## src/rtl/seq_divider_pkg.sv

```systemverilog
// Shared types and helpers for the sequential restoring divider.
package seq_divider_pkg;

    typedef enum logic [1:0] {
        IDLE,
        CALC,
        DONE
    } state_t;

    // Widest operand the helper below supports; callers size-cast the result back to N bits.
    localparam int MAX_W = 64;

    function automatic logic [MAX_W-1:0] abs_operand(input logic [MAX_W-1:0] value,
                                                     input logic is_neg);
        return is_neg ? -value : value;
    endfunction

endpackage

```

## src/rtl/seq_divider_div_step.sv

```systemverilog
// One restoring-division iteration: shift in a dividend bit, trial-subtract, keep or restore.
module div_step #(
    parameter int N = 8
) (
    input  logic [N-1:0] rem_in,
    input  logic         dividend_bit,
    input  logic [N-1:0] divisor_mag,
    output logic [N-1:0] rem_out,
    output logic         q_bit
);

    logic [N:0] shifted;
    logic [N:0] diff;

    // Partial remainder stays below the divisor, so an N+1-bit difference has a reliable sign bit.
    always_comb begin
        shifted = {rem_in, dividend_bit};
        diff    = shifted - {1'b0, divisor_mag};
        q_bit   = ~diff[N];
        rem_out = q_bit ? diff[N-1:0] : shifted[N-1:0];
    end

endmodule

```

## src/rtl/seq_divider.sv

```systemverilog
// Multi-cycle signed/unsigned integer divider with valid/ready handshakes on both sides.
module seq_divider
    import seq_divider_pkg::*;
#(
    parameter int N = 8
) (
    input  logic         clk,
    input  logic         rstN,
    input  logic         in_valid,
    output logic         in_ready,
    input  logic [N-1:0] dividend,
    input  logic [N-1:0] divisor,
    input  logic         op_signed,
    output logic         out_valid,
    input  logic         out_ready,
    output logic [N-1:0] quotient,
    output logic [N-1:0] remainder,
    output logic         div_by_zero,
    output logic         overflow
);

    localparam int CW = $clog2(N + 1);
    localparam logic [N-1:0] MOST_NEG = {1'b1, {(N-1){1'b0}}};

    state_t        state_q, state_d;
    logic [CW-1:0] count_q, count_d;
    logic [N-1:0]  rem_q, rem_d;
    logic [N-1:0]  dvd_q, dvd_d;
    logic [N-1:0]  dsr_q, dsr_d;
    logic          q_neg_q, q_neg_d;
    logic          r_neg_q, r_neg_d;
    logic          dbz_q, dbz_d;
    logic          ovf_q, ovf_d;
    logic [N-1:0]  quotient_q, quotient_d;
    logic [N-1:0]  remainder_q, remainder_d;
    logic          div_by_zero_q, div_by_zero_d;
    logic          overflow_q, overflow_d;

    logic          accept;
    logic          dvd_neg, dsr_neg;
    logic [N-1:0]  dvd_mag, dsr_mag;
    logic [N-1:0]  step_rem;
    logic          step_q;

    div_step #(.N(N)) u_div_step (
        .rem_in       (rem_q),
        .dividend_bit (dvd_q[N-1]),
        .divisor_mag  (dsr_q),
        .rem_out      (step_rem),
        .q_bit        (step_q)
    );

    always_ff @(posedge clk or negedge rstN) begin
        if (!rstN) begin
            state_q <= IDLE;
        end else begin
            state_q <= state_d;
        end
    end

    always_comb begin
        state_d = state_q;
        case (state_q)
            IDLE:    if (in_valid) state_d = CALC;
            CALC:    if (count_q == '0) state_d = DONE;
            DONE:    if (out_ready) state_d = IDLE;
            default: state_d = IDLE;
        endcase
    end

    always_comb begin
        in_ready  = (state_q == IDLE);
        out_valid = (state_q == DONE);
    end

    always_comb begin
        accept  = in_valid && in_ready;
        dvd_neg = op_signed && dividend[N-1];
        dsr_neg = op_signed && divisor[N-1];
        dvd_mag = N'(abs_operand(MAX_W'(dividend), dvd_neg));
        dsr_mag = N'(abs_operand(MAX_W'(divisor), dsr_neg));
    end

    // The dividend register doubles as the quotient register: quotient bits enter at the LSB.
    always_comb begin
        count_d       = count_q;
        rem_d         = rem_q;
        dvd_d         = dvd_q;
        dsr_d         = dsr_q;
        q_neg_d       = q_neg_q;
        r_neg_d       = r_neg_q;
        dbz_d         = dbz_q;
        ovf_d         = ovf_q;
        quotient_d    = quotient_q;
        remainder_d   = remainder_q;
        div_by_zero_d = div_by_zero_q;
        overflow_d    = overflow_q;
        case (state_q)
            IDLE: begin
                if (accept) begin
                    count_d = CW'(N);
                    rem_d   = '0;
                    dvd_d   = dvd_mag;
                    dsr_d   = dsr_mag;
                    q_neg_d = dvd_neg ^ dsr_neg;
                    r_neg_d = dvd_neg;
                    dbz_d   = (divisor == '0);
                    ovf_d   = op_signed && (dividend == MOST_NEG) && (divisor == '1);
                end
            end
            CALC: begin
                if (count_q != '0) begin
                    count_d = count_q - CW'(1);
                    rem_d   = step_rem;
                    dvd_d   = {dvd_q[N-2:0], step_q};
                end else begin
                    div_by_zero_d = dbz_q;
                    overflow_d    = ovf_q;
                    if (dbz_q) begin
                        // With a zero divisor the remainder path has shifted the dividend magnitude through untouched.
                        quotient_d  = '1;
                        remainder_d = r_neg_q ? -rem_q : rem_q;
                    end else if (ovf_q) begin
                        quotient_d  = MOST_NEG;
                        remainder_d = '0;
                    end else begin
                        quotient_d  = q_neg_q ? -dvd_q : dvd_q;
                        remainder_d = r_neg_q ? -rem_q : rem_q;
                    end
                end
            end
            default: begin
            end
        endcase
    end

    always_ff @(posedge clk or negedge rstN) begin
        if (!rstN) begin
            count_q       <= '0;
            rem_q         <= '0;
            dvd_q         <= '0;
            dsr_q         <= '0;
            q_neg_q       <= 1'b0;
            r_neg_q       <= 1'b0;
            dbz_q         <= 1'b0;
            ovf_q         <= 1'b0;
            quotient_q    <= '0;
            remainder_q   <= '0;
            div_by_zero_q <= 1'b0;
            overflow_q    <= 1'b0;
        end else begin
            count_q       <= count_d;
            rem_q         <= rem_d;
            dvd_q         <= dvd_d;
            dsr_q         <= dsr_d;
            q_neg_q       <= q_neg_d;
            r_neg_q       <= r_neg_d;
            dbz_q         <= dbz_d;
            ovf_q         <= ovf_d;
            quotient_q    <= quotient_d;
            remainder_q   <= remainder_d;
            div_by_zero_q <= div_by_zero_d;
            overflow_q    <= overflow_d;
        end
    end

    assign quotient    = quotient_q;
    assign remainder   = remainder_q;
    assign div_by_zero = div_by_zero_q;
    assign overflow    = overflow_q;

endmodule

```

## config.mk

```make
export PLATFORM = asap7
export DESIGN_NAME = seq_divider
export DESIGN_NICKNAME = d
export VERILOG_FILES = /design/src/rtl/seq_divider_pkg.sv /design/src/rtl/seq_divider_div_step.sv /design/src/rtl/seq_divider.sv
export SDC_FILE = /design/constraint.sdc
export NUM_CORES = 1
export LEC_CHECK = 0
export BUFFER_PORTS_ARGS = -buffer_cell BUFx4_ASAP7_75t_R
export CORE_MARGIN = 0.75
export CORE_UTILIZATION = 50
export CORNER = TC
export CTS_CLUSTER_DIAMETER = 40
export DETAILED_ROUTE_END_ITERATION = 10
export HOLD_SLACK_MARGIN = 5.0
export PLACE_DENSITY = 0.7
export SLEW_MARGIN = 10
export SYNTH_ARGS = -nofsm -noshare
export SYNTH_HDL_FRONTEND = slang
export SYNTH_HIERARCHICAL = 1
export SYNTH_MINIMUM_KEEP_SIZE = 0
export SYNTH_SLANG_ARGS = --single-unit
```

## constraint.sdc

```tcl
# times in ps, capacitances in fF
create_clock -name clk -period 760 [get_ports clk]
set_input_delay 152 -clock clk [delete_from_list [all_inputs] [get_ports clk]]
set_output_delay 152 -clock clk [all_outputs]
set_load 1 [all_outputs]
```

Yosys cells after proc, flatten, opt, wreduce, memory -nomap -nowiden
Cells that the tools add are included.
{ "word_totals": {"latch_bits": 0, "in_bits": 21, "reg_bits": 52, "mem_bits_rw": 0, "romBits": 0, "word_cells": 67, "memories": 0} }
{ "op_classes": {"n_lt_le_gt_ge": 0, "muxes": 22, "eq_ne": 9, "n_shift": 0, "add_sub_neg": 6, "bitwise_logic": 3, "div_mod_pow": 0, "mul": 0, "reduce_logical": 14} }
{ "ops": {"columns": ["cell", "n"], "rows": [
  ["2-to-1 mux 8 bit", 13],
  ["negator 8 bit", 4],
  ["case mux 8 bit (2 select lines)", 2],
  ["== test 8 bit (second input constant)", 2],
  ["subtractor 9 x 8 -> 9 bit", 1],
  ["zero test 8 bit", 1],
  ["2-to-1 mux 4 bit", 2],
  ["case mux 4 bit (2 select lines)", 1],
  ["2-to-1 mux 2 bit", 3],
  ["inequality test 2 bit (second input constant)", 3],
  ["case mux 2 bit (3 select lines)", 1],
  ["AND reduction 3 bit", 2],
  ["logical AND 1 bit", 5],
  ["zero test 4 bit", 1],
  ["inequality test 2 x 1 -> 1 bit (second input constant)", 2],
  ["AND reduction 2 bit", 2],
  ["nonzero test 4 bit", 1],
  ["subtractor 4 x 1 -> 4 bit (second input constant)", 1],
  ["== test 2 x 1 -> 1 bit (second input constant)", 1],
  ["== test 2 bit (second input constant)", 1],
  ["zero test 2 bit", 1],
  ["NOT 1 bit", 2],
  ["nonzero test 2 bit", 1],
  ["XOR 1 bit", 1]
]} }

Depth between registers and ports, before layout
Gate-level depths: netlist of run 1.
{ "depth": {"ltp_word": 4, "ltp_mapped": 12, "mapped_depth_nobuf": 12} }

Modules after synthesis
The synthesis of run 1 kept the hierarchy.
{ "by_module_without_submodules": {"columns": ["mod", "area_each_um2", "seq_area_each_um2", "cells_each", "n_inst"], "rows": [
  ["seq_divider", 44.834, 19.712, 308, 1],
  ["div_step", 7.829, 0.000, 72, 1]
]} }

Worst setup path before layout of run 1
Ideal clock, no wire load.
{ "synth_timing": {"path_kind": "reg2reg", "start": "register rem_q[0]", "end": "register rem_q[6]", "required_ps": 740.8, "stages_incl_launch_ff": 10, "arrival_ps": 339.6, "path_slack_ps": 401.1, "path_cell_list": "DFFASRHQNx1 > INVx1 > INVx1 > FAx1 > MAJx2 > OA211x2 > AOI221x1 > OA211x2 > XOR2x2 > AO21x1"} }
{ "synth_via": {"elab_chain_len": 4} }
{ "synth_rtl": {"columns": ["item", "line", "text"], "rows": [
  ["from (decl)", "seq_divider.sv:27", "logic [N-1:0] rem_q, rem_d;"],
  ["from (signal assigned)", "seq_divider.sv:153", "rem_q <= rem_d;"],
  ["subtractor 9 x 8 -> 9 bit", "seq_divider_div_step.sv:18", "diff = shifted - {1'b0, divisor_mag};"],
  ["2-to-1 mux 8 bit", "seq_divider_div_step.sv:20", "rem_out = q_bit ? diff[N-1:0] : shifted[N-1:0];"],
  ["net step_rem[6]", "seq_divider.sv:42", "logic [N-1:0] step_rem;"],
  ["2-to-1 mux 8 bit", "seq_divider.sv:112", "if (count_q != '0) begin"],
  ["case mux 8 bit (2 select lines)", "seq_divider.sv:98", "case (state_q)"]
]} }
The timed path passes the listed nets, and every way through them passes these cells. The select of a mux whose other input is x is not followed.
A chain may end at the register's enable or synchronous reset.

Worst setup path in the final report of run 1
{ "layout_timing": {"start": "register state_q[1]", "end": "output out_valid"} }
{ "layout_via": {"elab_chain_len": 1} }
{ "layout_rtl": {"columns": ["item", "line", "text"], "rows": [
  ["from (decl)", "seq_divider.sv:25", "state_t state_q, state_d;"],
  ["from (signal assigned)", "seq_divider.sv:57", "state_q <= state_d;"],
  ["== test 2 bit", "seq_divider.sv:73", "out_valid = (state_q == DONE);"],
  ["to (decl)", "seq_divider.sv:14", "output logic out_valid,"]
]} }
Every way passes these cells.

==> results.md, run 1 <==
- Post-synthesis sequential area ratio: 37.4%
- # diodes: 0
- Core area: 102 um^2
- RSZ-0062 raised after global routing: no
- Most frequent cell after synthesis: INVx1
- RD Place Congestion: 0.547
- Detailed Route WL: 872 um
- Post-CTS Setup Repair Bufs: 0
- Starting Density: 51.7%
- Slew headroom: 57.3%
- Place WS: 378 ps
- Area after DPL: 59.5 um^2
- DRC: 0
- # clock sinks: 52
- ANT nets after route: 0
- DIE HEIGHT: 11.8 um
- First-pass GRT wire length: 1520 um
- Area Overhead vs Synth: 14.2%
- Maximum VDD drop: 2.81 mV
- Placed Cells incl. Taps: 527
- CTS clk-pin slew, worst paths: 47 ps
- Detailed placement HPWL: 694 um
- Largest net degree at the start of global routing: 53
- Num ports: 41
- Clock buffer count from CTS: 5
- Actual slew at the worst max-slew pin: 137 ps
- Final #Nets: 483
- Reg-to-reg setup timing slack: 372 ps
- Vias/cell: 6.66
- Leakage power: 39.6 nW
- PwrDens: 9190 mW/mm^2
- FF+latch count, synth: 52
- Synth Cell Area: 52.7 um^2
- Critical path arrival: 280 ps
- Hold Path Cell Cnt: 1
- Cts hold-fix bufs: 0
- Yosys warnings: 33
- Ranking of synthesized cells by area: DFFASRHQNx1 (37%), XNOR2x2 (7.3%), AO21x1 (5.8%)
- Via Count: 3563
- Crit path from: state_q[1]
- # Max-Cap Violations: 0
- Std-Cell Rows: 37
- Port Buffers: 40
- Die outline area: 138 um^2
- Vias in the first global route: 3284
- Yosys top cell area share: 37.4%
- Outcome: finished clean
- Yosys top cell by area: DFFASRHQNx1
- Startpoint Class: register
- Final Worst Setup Slack: 328 ps
- WHS: 53.8 ps
- TritonRoute pass-1 iters: 4
- Max-slew violations: 0
- Post-Syn Instances: 380
- Chip width: 11.8 um
- Iter 0 DRT Violations: 90
- Average wire per cell in the routed design: 1.63 um
- Maximum clock path buffer count: 2
- FF-to-FF path depth: 10
- Share of cells above drive strength 1: 30.6%
- H-tree Lvls: 2
- Final hold viol count: 0
- Worst-Skew Late Latency: 61 ps
- Worst setup endpoint: out_valid
- Fin Clk Skew: 6.98 ps
- Total grt overflow: 0
- CTS Root Buffer Type: BUFx2
- Avg Synthesized Cell Area: 0.139 um^2
- Dominant synthesized flop cell: DFFASRHQNx1
- Crit Reg-Reg Startpoint: dvd_q[7]
- Unique masters post-synth: 44
- Post-CTS Resized: 0
- Final setup fails: 0
- CP max FO: 10
- Max Clock Freq: 2310 MHz
- Commonest cells post-synth: INVx1 (60), DFFASRHQNx1 (52), AO21x1 (35), AND3x1 (26), XNOR2x2 (24)
- CTS tree: built
- Critical path class: reg -> out
- Final-layout fill cell count: 611
- Global Route Usage Sum: 8.33%
- Final worst path period share: 56.9%
- Post-layout minimum cycle time: 432 ps
- Worst min-delay path category: reg -> reg
- WP data required: 608 ps
- Reg2reg end: rem_q[6]
- Critical path capture point type: output pin
- Cell area after layout: 60.2 um^2
- Finished Layout Cells: 535
- Setup tns final: 0 ps
- Asr flop ratio synth: 100%
==> worst max-delay path, stage by stage (launching register included) <==
cell         delay (ps)
DFFASRHQNx1         112
INVx2                42
AND2x2               35
BUFx4                27
==> power breakdown <==
part / internal [W] / leakage, nW / switching, W / total (W)
Combinational: 0.000184 / 29.9 / 0.000160 / 0.000344
Clock: 0.00000958 / 0.639 / 0.0000269 / 0.0000365
Sequential: 0.000132 / 9.00 / 0.0000412 / 0.000173
==> sequential cells by signal, indices dropped and copies added (netlist names) <==
name         flops
ovf_q            1
q_neg_q          1
div_by_zero      1
state_q          2
rem_q            8
count_q          4
dvd_q            8
remainder        8
dbz_q            1
overflow         1
quotient         8
r_neg_q          1
dsr_q            8
==> layout make-up <==
cell class | instances | area [um^2] | area share, %
timing repair buffer | 40 | 4.08 | 6.79
multi-input combinational | 247 | 28.6 | 47.5
tie | 52 | 2.27 | 3.78
sequential | 52 | 19.7 | 32.8
tap | 74 | 2.16 | 3.59
inverter | 62 | 2.74 | 4.56
clock inverter | 2 | 0.190 | 0.315
clock buffer | 6 | 0.437 | 0.727
==> how the worst min path moves through the flow <==
stage                      start            to  slack, ps
floorplan           remainder[1]  remainder[1]         55
global placement      count_q[3]    count_q[3]         56
detailed placement  remainder[5]  remainder[5]         57
CTS                 remainder[5]  remainder[5]         55
global route        remainder[3]  remainder[3]         56
finish              remainder[5]  remainder[5]         54
==> cells by family (layout without fill, tap and decap cells) <==
group,after synthesis,in the layout,share of synthesized area (%)
AO/OA/AOI/OAI,108,108,23.7
XOR/XNOR,35,35,10.7
adder cells (fa/ha/maj),5,5,1.52
buffers and inverters,80,110,8.25
flip-flops,52,52,37.4
other,1,52,0.0831
AND/OR/NAND/NOR,99,99,18.3
==> layer usage <==
layer | GRT usage (%) | vias up | routed length, um
M1 | - | 1404 | -
M2 | 20.1 | 1974 | 356
M3 | 16.6 | 162 | 426
M4 | 1.87 | 23 | 71
M5 | 2.18 | 0 | 18
M6 | 0 | 0 | 0
M7 | 0 | - | 0
==> layout by cell type, fill, tap and decap left out, types with 2 or more instances in the layout <==
cell type / n
OR5x1: 2
AND2x2: 19
OAI21x1: 4
AO221x1: 6
INVx1: 60
AO22x1: 2
NOR3x1: 3
XOR2x2: 10
AOI221x1: 3
FAx1: 2
AND5x1: 3
XNOR2x2: 24
INVx2: 2
AOI21x1: 10
AND4x1: 9
OR3x1: 10
NAND2x1: 13
AO21x1: 35
OA21x2: 16
BUFx2: 6
AOI22x1: 4
DFFASRHQNx1: 52
NOR2x1: 7
TIEHIx1: 52
OA211x2: 11
AND3x1: 26
OAI22x1: 12
BUFx4: 40
MAJx2: 3
==> metrics by stage <==
step / utilization [%] / total power [W]
floorplan: - / 0.000480
global placement: 58.4 / 0.000518
global route: 59.0 / 0.000579
detailed placement: 58.4 / 0.000521
CTS: 59.0 / 0.000556
finish: 59.0 / 0.000553
Note: power is estimated with default switching activity, not from simulation.
==> run 2, diff against run 1 <==
==> constraint.sdc (replaced) <==
# times in ps, capacitances in fF
create_clock -name clk -period 420 [get_ports clk]
set_input_delay 84 -clock clk [delete_from_list [all_inputs] [get_ports clk]]
set_output_delay 84 -clock clk [all_outputs]
set_load 1 [all_outputs]
==> run 2 against run 1 <==
Critical path depth up 6. Register-to-register slack got worse by 340 ps. First-iteration DRC count increased by 18%. Critical path type is now reg -> reg. Critical endpoint is now rem_q[6].
==> results.md, run 2 (synthesized netlist as in run 1, its figures left out) <==
- Place WS: 37.6 ps
- Worst-path cell chain: INVx1 -> INVx1 -> FAx1 -> MAJx2 -> OA211x2 -> AOI221x1 -> OA211x2 -> XOR2x2 -> AO21x1
- Actual slew at the worst max-slew pin: 144 ps
- Cts hold-fix bufs: 0
- Average wire per cell in the routed design: 1.65 um
- H-tree Lvls: 2
- Commonest non-fill, non-tap cell in the layout: INVx1
- Post-CTS Setup Repair Bufs: 0
- Share of cells above drive strength 1: 31.0%
- Final #Nets: 486
- CTS clk-pin slew, worst paths: 45 ps
- Vias/cell: 6.64
- Worst path slowest cell: DFFASRHQNx1
- # clock sinks: 52
- Std-Cell Rows: 37
- Final worst path period share: 92.2%
- Largest net degree at the start of global routing: 53
- DIE HEIGHT: 11.8 um
- DRC: 0
- Core area: 102 um^2
- Final hold viol count: 0
- Max-slew violations: 0
- Maximum VDD drop: 4.95 mV
- Top Metal Used: M5
- CP max FO: 7
- CTS tree: built
- Critical path capture point type: register
- Post-layout minimum cycle time: 387 ps
- Worst min-delay path category: in -> async
- Final Worst Setup Slack: 32.8 ps
- RD Place Congestion: 0.552
- CTS Root Buffer Type: BUFx2
- First-pass GRT wire length: 1540 um
- Post-CTS Resized: 0
- Starting Density: 51.7%
- M2 WL: 351 um
- Die outline area: 138 um^2
- Clock buffer count from CTS: 5
- Final setup fails: 0
- PwrDens: 16800 mW/mm^2
- M3 WL post-DR: 446 um
- Critical path arrival: 434 ps
- Global Route Usage Sum: 8.49%
- TritonRoute pass-1 iters: 3
- CP peak stage delay: 85 ps
- Detailed placement HPWL: 696 um
- Area Overhead vs Synth: 14.9%
- Leakage power: 40.1 nW
- Setup tns final: 0 ps
- Port Buffers: 40
- Startpoint Class: register
- M4 wire len: 71 um
- Commonest cells after routing, fill and taps aside: INVx1 (60), DFFASRHQNx1 (52), TIEHIx1 (52)
- Maximum clock path buffer count: 2
- WP data required: 467 ps
- Max Clock Freq: 2580 MHz
- Detailed Route WL: 889 um
- Final Util: 59.3%
- ANT nets after route: 0
- Iter 0 DRT Violations: 106
- Critical path class: reg -> reg
- Via Count: 3573
- Vias in the first global route: 3383
- Chip width: 11.8 um
- RSZ-0062 raised after global routing: no
- Total grt overflow: 0
- Fin Clk Skew: 7.09 ps
- Outcome: finished clean
- Worst-Skew Late Latency: 60 ps
- # diodes: 0
- Slew headroom: 54.9%
- Num ports: 41
- # Max-Cap Violations: 0
run 2: final cells by class:
| cell class | count | area (um^2) |
|---|---|---|
| clock inverters | 1 | 0.0875 |
| multi-input cells | 247 | 28.6 |
| flip-flops and latches | 52 | 19.7 |
| well taps | 74 | 2.16 |
| tie cells | 52 | 2.27 |
| clock buffers | 7 | 0.612 |
| inverters | 62 | 2.74 |
| fillers | 598 | 41.5 |
| repair buffers | 43 | 4.34 |
run 2: through the flow:
stage	power (W)	hold slack, ps	instances	instance area (um^2)
after floorplan	0.000868	55.0	431	54.9
after global placement	0.000942	56.8	530	59.8
after detailed placement	0.000949	57.2	530	59.8
after CTS	0.00102	40.3	538	60.5
after global routing	0.00106	39.8	538	60.5
final	0.00101	35.1	538	60.5
run 2: per-layer routing:
layer,vias to the layer above,global-route usage [%]
M7,-,0
M4,23,2.02
M3,156,17.5
M5,0,2.27
M1,1410,-
M6,0,0
M2,1984,19.6
run 2: worst max-delay path: cells and delay by family, from the launching register on:
family,cells,cell delay (ps)
xor gates and xnor gates,1,34
adders and majority gates,2,64
DFF,1,85
AOI/OAI and AO/OA,4,147
buffers and inverters,2,45
run 2: power breakdown:
| group | total, W | switching, W | internal, W |
|---|---|---|---|
| sequential | 0.000308 | 0.0000696 | 0.000238 |
| clock | 0.0000705 | 0.0000468 | 0.0000237 |
| combinational | 0.000636 | 0.000299 | 0.000337 |
| total | 0.00101 | 0.000415 | 0.000599 |
run 2: path summary, 6_finish.rpt:
path                       cells after the start          from           end  slack [ps]
min in group clk                               3     out_ready    state_q[1]          48
min reg2reg                                    1  remainder[5]  remainder[5]          54
min                                            1          rstN    state_q[0]          35
max                                            9      rem_q[0]      rem_q[6]          33
max reg2reg                                    9      rem_q[0]      rem_q[6]          33
max in group asynchronous                      1          rstN  remainder[4]         340
==> run 3, diff against run 2 <==
--- a/config.mk
+++ b/config.mk
@@ -6,13 +6,13 @@
 export NUM_CORES = 1
 export LEC_CHECK = 0
 export BUFFER_PORTS_ARGS = -buffer_cell BUFx4_ASAP7_75t_R
-export CORE_MARGIN = 0.75
+export CORE_MARGIN = 3
 export CORE_UTILIZATION = 50
 export CORNER = TC
 export CTS_CLUSTER_DIAMETER = 40
 export DETAILED_ROUTE_END_ITERATION = 10
 export HOLD_SLACK_MARGIN = 5.0
-export PLACE_DENSITY = 0.7
+export PLACE_DENSITY = 0.73
 export SLEW_MARGIN = 10
 export SYNTH_ARGS = -nofsm -noshare
 export SYNTH_HDL_FRONTEND = slang
==> run 3 against run 2 <==
Wire length grew 10%. Clock skew grew 0.31 ps. Total power fell by 0.68%. Sequential power barely moved. Critical endpoint is now rem_q[7]. Clock-buffer cell count is 2 lower. Non-clock buffer count unchanged. Critical path type unchanged. Largest cell class unchanged. Combinational power hardly changed.
==> results.md, run 3 (synthesized netlist as in run 1, its figures left out) <==
- ANT nets after route: 0
- Die outline area: 264 um^2
- Reg-to-reg setup timing slack: 40 ps
- Finished Layout Cells: 538
- Crit path from: rem_q[0]
- # clock sinks: 52
- Largest net degree at the start of global routing: 53
- Net Sw Frac: 41.4%
- PwrDens: 16700 mW/mm^2
- Reg2reg end: rem_q[7]
- Detailed Route WL: 978 um
- Post-CTS Resized: 0
- Final #Nets: 486
- DIE HEIGHT: 16.3 um
- Final worst path period share: 90.5%
- Critical path class: reg -> reg
- Chip width: 16.3 um
- Critical path arrival: 426 ps
- Std-Cell Rows: 37
- Maximum clock path buffer count: 2
- Core area: 102 um^2
- Max Clock Freq: 2630 MHz
- M4 GRT Util: 1.36%
- TritonRoute pass-1 iters: 2
- Slew headroom: 61.3%
- Sequential fraction of design power: 30.5%
- Port Buffers: 40
- Final setup fails: 0
- Post-CTS Setup Repair Bufs: 0
- RD Place Congestion: 0.542
- CTS Root Buffer Type: BUFx2
- First-pass GRT wire length: 1620 um
- CTS tree: built
- Maximum VDD drop: 4.80 mV
- Cell area after layout: 60.4 um^2
- Clock power share: 6.4%
- Detailed placement HPWL: 796 um
- DRC: 0
- Vias/cell: 6.64
- Placed Cells incl. Taps: 530
- Area after DPL: 59.8 um^2
- GRT M3 Usage: 9.18%
- Commonest non-fill, non-tap cell in the layout: INVx1
- Cts hold-fix bufs: 0
- Final hold viol count: 0
- Share of cells above drive strength 1: 31.0%
- Final-layout fill cell count: 587
- RSZ-0062 raised after global routing: no
- # diodes: 0
- H-tree Lvls: 2
- # Max-Cap Violations: 0
- Worst min-delay path category: in -> async
- Total grt overflow: 0
- Fin Clk Skew: 7.40 ps
- Critical path capture point type: register
- Startpoint Class: register
- Actual slew at the worst max-slew pin: 124 ps
- CTS clk-pin slew, worst paths: 50 ps
- Starting Density: 51.7%
- Via Count: 3571
- Worst-Skew Late Latency: 61 ps
- Iter 0 DRT Violations: 78
- Num ports: 41
- Setup tns final: 0 ps
- Comb pwr share: 63.2%
- Clock buffer count from CTS: 5
- Max-slew violations: 0
- CP max FO: 5
- Most used routing layer: M2
- Outcome: finished clean
- Average wire per cell in the routed design: 1.82 um
- Post-layout minimum cycle time: 380 ps
- Area Overhead vs Synth: 14.6%
- Grt M2 use: 9.92%
- WP data required: 466 ps
- Vias in the first global route: 3370
- Worst setup endpoint: rem_q[7]
- Net Switching: 0.000417 W
- Cell-internal power: 0.000591 W
- Commonest cells after routing, fill and taps aside: INVx1 (60), DFFASRHQNx1 (52), TIEHIx1 (52)
- Crit Reg-Reg Startpoint: rem_q[0]
- FF-to-FF path depth: 11
- Global Route Usage Sum: 4.55%
- Leakage power: 39.9 nW
## run 3: worst min path at each step
stage / cells after the start / from / to
global placement: 1 / remainder[5] / remainder[5]
global route: 1 / rstN / remainder[7]
CTS: 1 / rstN / remainder[6]
finish: 1 / rstN / remainder[7]
floorplan: 1 / remainder[1] / remainder[1]
detailed placement: 1 / remainder[4] / remainder[4]
## run 3: critical path, stage by stage (launching register included)
cell and delay (ps):
DFFASRHQNx1 86, INVx1 27, INVx1 18, FAx1 29, INVx1 19, FAx1 31
AO21x1 27, AO221x1 32, AND3x1 27, OA211x2 29, XNOR2x1 21, AO21x1 19
## run 3: stage by stage
stage / utilization (%) / setup WS, ps / power, W / hold slack [ps]
CTS: 59.2 / 40.2 / 0.00101 / 37.0
detailed placement: 58.6 / 47.2 / 0.000954 / 57.3
global route: 59.2 / 25.1 / 0.00105 / 35.8
floorplan: - / 61.1 / 0.000868 / 55.0
global placement: 58.6 / 52.5 / 0.000944 / 56.7
finish: 59.2 / 39.9 / 0.00101 / 36.8
## run 3: routing by layer
metal  vias to the layer above  wire (um)
M7                           -          0
M6                           0          0
M5                           0         33
M4                          22         93
M3                         169        473
M2                        1970        377
M1                        1410          -
## run 3: final cells by class
| cell class | instances | area, um^2 | area share [%] |
|---|---|---|---|
| timing repair buffer | 43 | 4.34 | 7.20 |
| tie | 52 | 2.27 | 3.77 |
| multi-input combinational | 247 | 28.6 | 47.3 |
| clock inverter | 3 | 0.219 | 0.362 |
| clock buffer | 5 | 0.365 | 0.604 |
| sequential | 52 | 19.7 | 32.6 |
| inverter | 62 | 2.74 | 4.54 |
| tap | 74 | 2.16 | 3.57 |
## run 3: power by group through the flow
stage                     Combinational [W]   Clock, W  Sequential [W]
final                              0.000636  0.0000640        0.000307
after global routing               0.000672  0.0000697        0.000313
after CTS                          0.000641  0.0000652        0.000308
after detailed placement           0.000640          0        0.000313
after global placement             0.000632          0        0.000312
after floorplan                    0.000578          0        0.000290
